### src/rtl/voice_arranger.sv
// voice_arranger: buffers up to NUM_VOICES notes, then releases them together for one beat-counted step.
// Define ALLOC_ROUND_ROBIN_EN to start the free-voice search at a rotating pointer.
module voice_arranger #(
    parameter int NUM_VOICES = 3,
    parameter int NOTE_W     = 6,
    parameter int DUR_W      = 6
) (
    input  logic                         clk,
    input  logic                         reset,
    input  logic                         beat,
    input  logic [NOTE_W+DUR_W:0]        note_in,
    input  logic                         note_valid,
    input  logic                         play_enable,
    input  logic [NUM_VOICES-1:0]        voice_done,
    output logic [NUM_VOICES-1:0]        voice_load,
    output logic [NUM_VOICES*NOTE_W-1:0] voice_note,
    output logic [NUM_VOICES*DUR_W-1:0]  voice_duration,
    output logic                         note_ack,
    output logic                         advance_time,
    output logic                         overflow
);
    localparam int PW = NUM_VOICES > 1 ? $clog2(NUM_VOICES) : 1;
    typedef enum logic [2:0] {ASSIGN, LOAD, ADVANCE, PAUSE, RELEASE} state_t;
    state_t state_q, state_d;
    logic [NUM_VOICES-1:0] busy_q, busy_d, pend_q, pend_d;
    logic [DUR_W-1:0] count_q, count_d;
    logic [NUM_VOICES-1:0][NOTE_W-1:0] note_q, note_d;
    logic [NUM_VOICES-1:0][DUR_W-1:0] dur_q, dur_d;
    logic ack_q, ack_d, ovf_q, ovf_d;
    logic [PW-1:0] base, idx;
    logic found;
    logic is_adv;
    logic [NOTE_W-1:0] in_note;
    logic [DUR_W-1:0] in_dur;
    assign is_adv  = note_in[NOTE_W+DUR_W];
    assign in_note = note_in[DUR_W +: NOTE_W];
    assign in_dur  = note_in[DUR_W-1:0];
`ifdef ALLOC_ROUND_ROBIN_EN
    logic [PW-1:0] ptr_q;
    always_ff @(posedge clk)
        if (reset) ptr_q <= '0;
        else if (state_q == ASSIGN && note_valid && !is_adv && found)
            ptr_q <= (int'(idx) == NUM_VOICES - 1) ? '0 : idx + 1'b1;
    assign base = ptr_q;
`else
    assign base = '0;
`endif
    // Scan downwards so the first free voice at or after base wins.
    always_comb begin
        int j;
        found = 1'b0;
        idx   = '0;
        for (int k = NUM_VOICES - 1; k >= 0; k--) begin
            j = int'(base) + k;
            if (j >= NUM_VOICES) j -= NUM_VOICES;
            if (!busy_q[j]) begin
                found = 1'b1;
                idx   = PW'(j);
            end
        end
    end
    always_comb begin
        state_d      = state_q;
        busy_d       = busy_q;
        pend_d       = pend_q | voice_done;
        count_d      = count_q;
        note_d       = note_q;
        dur_d        = dur_q;
        ack_d        = 1'b0;
        ovf_d        = ovf_q;
        voice_load   = '0;
        advance_time = 1'b0;
        case (state_q)
            ASSIGN: if (note_valid) begin
                if (is_adv) begin
                    for (int i = 0; i < NUM_VOICES; i++)
                        if (!busy_q[i]) begin
                            note_d[i] = '0;
                            dur_d[i]  = in_dur;
                        end
                    busy_d  = '1;
                    count_d = (in_dur == '0) ? '0 : in_dur - 1'b1;
                    state_d = LOAD;
                end else begin
                    ack_d = 1'b1;
                    if (found) begin
                        note_d[idx] = in_note;
                        dur_d[idx]  = in_dur;
                        busy_d[idx] = 1'b1;
                    end else ovf_d = 1'b1;
                end
            end
            LOAD: begin
                voice_load = '1;
                state_d    = ADVANCE;
            end
            ADVANCE: begin
                advance_time = 1'b1;
                if (beat && count_q == '0) begin
                    state_d = RELEASE;
                    ack_d   = 1'b1;
                end else if (!play_enable) begin
                    advance_time = 1'b0;
                    state_d      = PAUSE;
                end else if (beat) count_d = count_q - 1'b1;
            end
            PAUSE: state_d = play_enable ? ADVANCE : PAUSE;
            RELEASE: begin
                busy_d  = busy_q & ~pend_q;
                pend_d  = voice_done;
                state_d = ASSIGN;
            end
            default: state_d = ASSIGN;
        endcase
    end
    always_ff @(posedge clk)
        if (reset) begin
            state_q <= ASSIGN;
            busy_q  <= '0;
            pend_q  <= '0;
            count_q <= '0;
            note_q  <= '0;
            dur_q   <= '0;
            ack_q   <= 1'b0;
            ovf_q   <= 1'b0;
        end else begin
            state_q <= state_d;
            busy_q  <= busy_d;
            pend_q  <= pend_d;
            count_q <= count_d;
            note_q  <= note_d;
            dur_q   <= dur_d;
            ack_q   <= ack_d;
            ovf_q   <= ovf_d;
        end
    assign voice_note     = note_q;
    assign voice_duration = dur_q;
    assign note_ack       = ack_q;
    assign overflow       = ovf_q;
endmodule

### config.mk
export PLATFORM = asap7
export DESIGN_NAME = voice_arranger
export DESIGN_NICKNAME = d
export VERILOG_FILES = /design/src/rtl/voice_arranger.sv
export SDC_FILE = /design/constraint.sdc
export NUM_CORES = 1
export LEC_CHECK = 0
export BUFFER_PORTS_ARGS = -buffer_cell BUFx2_ASAP7_75t_R
export CAP_MARGIN = 20
export CORE_MARGIN = 3
export CORE_UTILIZATION = 30
export CORNER = WC
export DETAILED_ROUTE_END_ITERATION = 10
export RECOVER_POWER = 25
export SLEW_MARGIN = 20
export SYNTH_ARGS = -nofsm -noshare
export SYNTH_HDL_FRONTEND = slang
export SYNTH_SLANG_ARGS = --single-unit
### constraint.sdc
# times in ps, capacitances in fF
create_clock -name clk -period 490 [get_ports clk]
set_input_delay 24.5 -clock clk [delete_from_list [all_inputs] [get_ports clk]]
set_output_delay 24.5 -clock clk [all_outputs]
set_load 1 [all_outputs]
Word-level counts from Yosys, hierarchy flattened --
Index checks and enable logic that the tools add are counted.
Storage, ports and cells: register bits after elaboration 53, word-level logic and storage cells 99, input port bits 21, output and inout port bits 42
Cells by class: add/subtract/negate cells 2, equal/unequal tests 14, bitwise operators 6, reductions and logical operators 15, multiplexer cells 48, $lt $le $gt $ge 2
Operator list (count):
- $mux 6 | 13
- $mux 18 | 4
- $bwmux 18 | 2
- $mux 3 | 9
- $ne 2x2->1 const B | 8
- $reduce_and 4->1 | 4
- $demux 6 s2 | 1
- $logic_not 6->1 | 2
- $pmux 3 s4 | 1
- $pmux 6 s2 | 1
- $sub 6x1->6 const B | 2
- $mux 1 | 11
- $eq 3x2->1 const B | 2
- $mux 2 | 3
- $ne 3x3->1 const B | 2
- $or 3x3->3 | 2
- $pmux 3 s2 | 1
- $reduce_and 3->1 | 2
- $reduce_and 6->1 | 1
- $reduce_bool 2->1 | 3
- $and 3x3->3 | 1
- $eq 3x1->1 const B | 1
- $eq 3x3->1 const B | 1
- $logic_not 3->1 | 1
- other kinds (7) | 9

Longest topological paths before layout --
depth after elaboration 12, depth in mapped cells 7, mapped depth without buffers 4

Worst setup path before layout --
OpenSTA, ideal clock, no wires.
path type reg-to-reg, start register count_q[1], end register count_q[5], stages on the path, launching flop included 7, data required time 463.2 ps, arrival 374.5 ps, setup slack 88.6 ps, buffers on the path 2, setup time 26.8 ps, cells stage by stage DFFHQNx1 -> AND5x2 -> AND5x1 -> BUFx6f -> OR2x6 -> OA211x2 -> BUFx6f
On the way: longest elaborated chain between the ends 5, elaborated cells on any way between the ends 9, classes of those cells add/sub: 1; eq/ne: 1; mux: 4; reduce/logical: 3
Ends and longest elaborated chain:
- start, declared | RTL line 26 | logic [DUR_W-1:0] count_q, count_d;
- start signal, assigned | RTL line 130 | count_q <= count_d;
- $sub 6x1->6 | RTL line 105 | end else if (beat) count_d = count_q - 1'b1;
- $mux 6 | RTL line 105
- $mux 6 | RTL line 102 | end else if (!play_enable) begin
- $mux 6 | RTL line 99 | if (beat && count_q == '0) begin
- $pmux 6 s2 | RTL line 73 | case (state_q)
Parallel ways exist; a longest one is shown, timed or not. The select of a mux whose other input is x is not followed. A chain may end at the register's enable or synchronous reset.

Worst setup path in the final report --
start register count_q[1], end output advance_time
On the way: longest elaborated chain between the ends 4
Ends and longest elaborated chain:
- $logic_not 6->1 | RTL line 99
- $logic_and 1x1->1 | RTL line 99
- $mux 1 | RTL line 99
- $mux 1 | RTL line 73
- end, declared | RTL line 19 | output logic advance_time,
Every way passes these cells.

==> flow_summary_export.csv <==
group,metric,value,unit
run_status,outcome,"complete, no violations",
critical_path,cp_cell_sequence,"AND5x2, AND5x2, AO21x1, BUFx2",
floorplanning,rows,42,
routing,wl_per_cell,2.043,µm
floorplanning,die_w,17.72,µm
critical_path,cp-end-kind,"primary output",
power_and_ir_drop,p_leak,577.2,nW
final_layout,multiInputGateArea,20.09,µm²
placement,postPlaceCellArea,45.21,µm²
routing,drtPass1Iterations,4,
synthesis,synthCells,329,
timing,layout_worst_path_cycle_share,0.9717,
clocking,root_buffer,"BUFx4",
floorplanning,coreArea,132.3,µm²
routing,via_per_inst,6.228,
timing,fin_setup_tns,0,ps
synthesis,synth.area.top_cells,"DFFHQNx1, INVx1, OA211x2, NAND2x1, OAI22x1",
routing,vias,2896,
synthesis,postSynthAreaPerCell,0.1253,µm²
timing,finalSetupViolCount,0,
timing,finalHoldViolations,0,
synthesis,synth_cell_type_count,38,
timing,finalMaxSlewViolations,0,
synthesis,ys_seq_area_frac,0.3748,
grt,grt_first_pass_wirelength,1439,µm
timing,rsz0062_at_grt,"no",
grt,grt-ovfl-total,0,
critical_path,crit_type,"reg2out",
synthesis,ys.flop_type,"DFFHQNx1",
routing,ant_nets,0,
run,cap_violations,0,
critical_path,cpPeakStageDelay,123,ps
timing,max_slew_margin,0.5285,
timing,fin_crit,476.1,ps
floorplanning,io_pins,63,
power_and_ir_drop,p_per_area,4865,mW/mm²
synthesis,syn_nets,350,
critical_path,cp.buffers_inverters,1,
final_layout,seqCellArea,15.45,µm²
clocking,htreeDepth,2,
timing,worstMarginPinSlew,150.9,ps
final_layout,nets,401,
placement,dpl.cell_count,441,
clocking,clk_path_buf_depth,2,
synthesis,syn-cell-area,41.23,µm²
grt,grt_pass1_vias,2615,
synthesis,synth.most_common_cell,"INVx1",
routing,drt_iter0_markers,50,
clocking,clkTransAtPathRegs,46,ps
timing,max_clock_freq,2100,MHz
placement,gp_congestion,0.5200,
critical_path,cp_slowest_cell,"DFFHQNx1",
final_layout,n_antenna_cell,0,
final_layout,fin_cells,465,
synthesis,yosys_warnings,1,
synthesis,synth_commonest_cells,"INVx1, DFFHQNx1, NAND2x1, BUFx2, NOR2x1",
grt,grt_usage,0.03569,
clocking,cts_sinks,53,
floorplanning,die_height,17.72,µm
critical_path,worstPathRequired,466,ps
synthesis,synth_top_cell_by_area,"DFFHQNx1",
clocking,cts_inserted_buffers,5,
synthesis,synth-async-reset-ratio,0,
floorplanning,start_util,0.3117,
final_layout,area_growth,15.24,%
critical_path,crit_family,"simple AND/OR/NAND/NOR gates",
timing,skew,6.653,ps
critical_path,cp_max_fo,10,
critical_path,start_kind,"flip-flop",
hold_path,hold_path_class,"in2reg",
routing,drc,0,
critical_path,crit_top_cell,"AND5x2",
routing,finalWirelength,950,µm
final_layout,n_fill_cell,645,
grt,grt_max_degree,24,
clocking,clk_latency,86,ps
power_and_ir_drop,ir_drop,1.225,mV
floorplanning,dieArea,314.1,µm²
final_layout,fin_area,47.52,µm²
synthesis,ys_ff_latch,53,
placement,dp_hpwl,751.8,µm
critical_path,worstPathArrival,452,ps
synthesis,synth.top_cell.area_share,0.3748,
placement,portBuffers,62,
final_layout,layout-drive-gt1-share,0.3885,
clocking,cts_tree,"done",
==> sequential cells by signal, indices dropped and copies added, names as in the netlist <==
name	cells
voice_duration	18
voice_note	18
count_q	6
busy_q	3
pend_q	3
state_q	3
note_ack	1
overflow	1
==> worst paths after layout <==
| kind | startpoint | endpoint | slack [ps] | cells past startpoint |
|---|---|---|---|---|
| worst max register to register | state_q[0] | voice_duration[15] | 47 | 3 |
| worst min register to register | voice_note[7] | voice_note[7] | 78 | 1 |
| worst min-delay path | note_in[5] | voice_duration[11] | 3 | 3 |
| worst max-delay path | count_q[1] | advance_time | 14 | 4 |
==> through the flow <==
step,setup WS [ps],utilization,power [mW],hold slack (ps)
finish,13.88,0.3592,0.2312,2.818
floorplan,88.64,-,0.1701,41.70
global route,5.562,0.3592,0.2395,0.5727
CTS,14.90,0.3577,0.2331,0.9547
global placement,51.37,0.3418,0.1772,68.46
detailed placement,42.56,0.3418,0.1774,68.56
==> repair_timing <==
action                                 CTS  global route
hold buffers                            14             0
endpoints found under the hold margin   13             0
setup endpoints to repair                1             0
setup buffers                            0             0
gates resized for setup                  1             0
==> final cells by class <==
class / instances / share of cell area
well taps: 84 / 0.05155
multi-input cells: 180 / 0.4228
clock inverters: 1 / 0.002455
flip-flops and latches: 53 / 0.3253
inverters: 57 / 0.05247
clock buffers: 7 / 0.01657
repair buffers: 83 / 0.1289
==> cell usage in the layout, fill, tap and decap left out <==
cell,instances
AOI221x1,1
OR4x1,2
OA21x2,11
BUFx3,2
BUFx10,1
AND5x2,2
BUFx4f,1
OA22x2,1
AND3x1,11
INVx6,1
AND2x4,3
AO21x1,15
OA221x2,1
AO22x1,1
OA211x2,19
OR4x2,1
OR5x1,1
DFFHQNx1,53
AND4x1,6
NOR2x1,22
OR3x1,5
INVx1,57
BUFx2,81
AO221x1,1
AOI21x1,4
NAND3x1,1
OAI21x1,6
AND4x2,2
NOR3x1,3
AO211x2,1
XOR2x2,3
BUFx4,5
OR2x6,1
XNOR2x2,3
NAND2x1,25
OR2x2,1
OAI22x1,14
AO32x1,2
AND2x2,8
AOI211x1,3
==> worst min-delay path: cells and delay by family <==
family,cells,cell delay (ps)
buffers and inverters,1,35
AND/OR/NAND/NOR,1,28
AO/OA/AOI/OAI,1,26
==> where the power goes <==
group | total, mW | switching (mW) | internal, mW
clock | 0.0569 | 0.0328 | 0.0240
sequential | 0.117 | 0.00606 | 0.110
combinational | 0.0577 | 0.0286 | 0.0287
total | 0.231 | 0.0675 | 0.163
==> kinds of logic (layout without fill, tap and decap cells) <==
group	count (synthesis)	after routing	share of synthesized area
AND/OR/NAND/NOR	94	94	0.2242
buffers and inverters	96	148	0.1421
AO/OA/AOI/OAI	80	80	0.2355
flip-flops	53	53	0.3748
XOR/XNOR	6	6	0.02334
==> routing by layer <==
metal | up-vias | wire length, µm | global-route usage | share of wire
M1 | 1172 | - | - | -
M2 | 1522 | 402 | 0.08102 | 0.42
M3 | 170 | 375 | 0.05945 | 0.39
M4 | 32 | 129 | 0.02333 | 0.14
M5 | 0 | 41 | 0.01196 | 0.043
M6 | 0 | 0 | 0 | 0
M7 | - | 0 | 0 | 0
(Power assumes the default switching activity.)
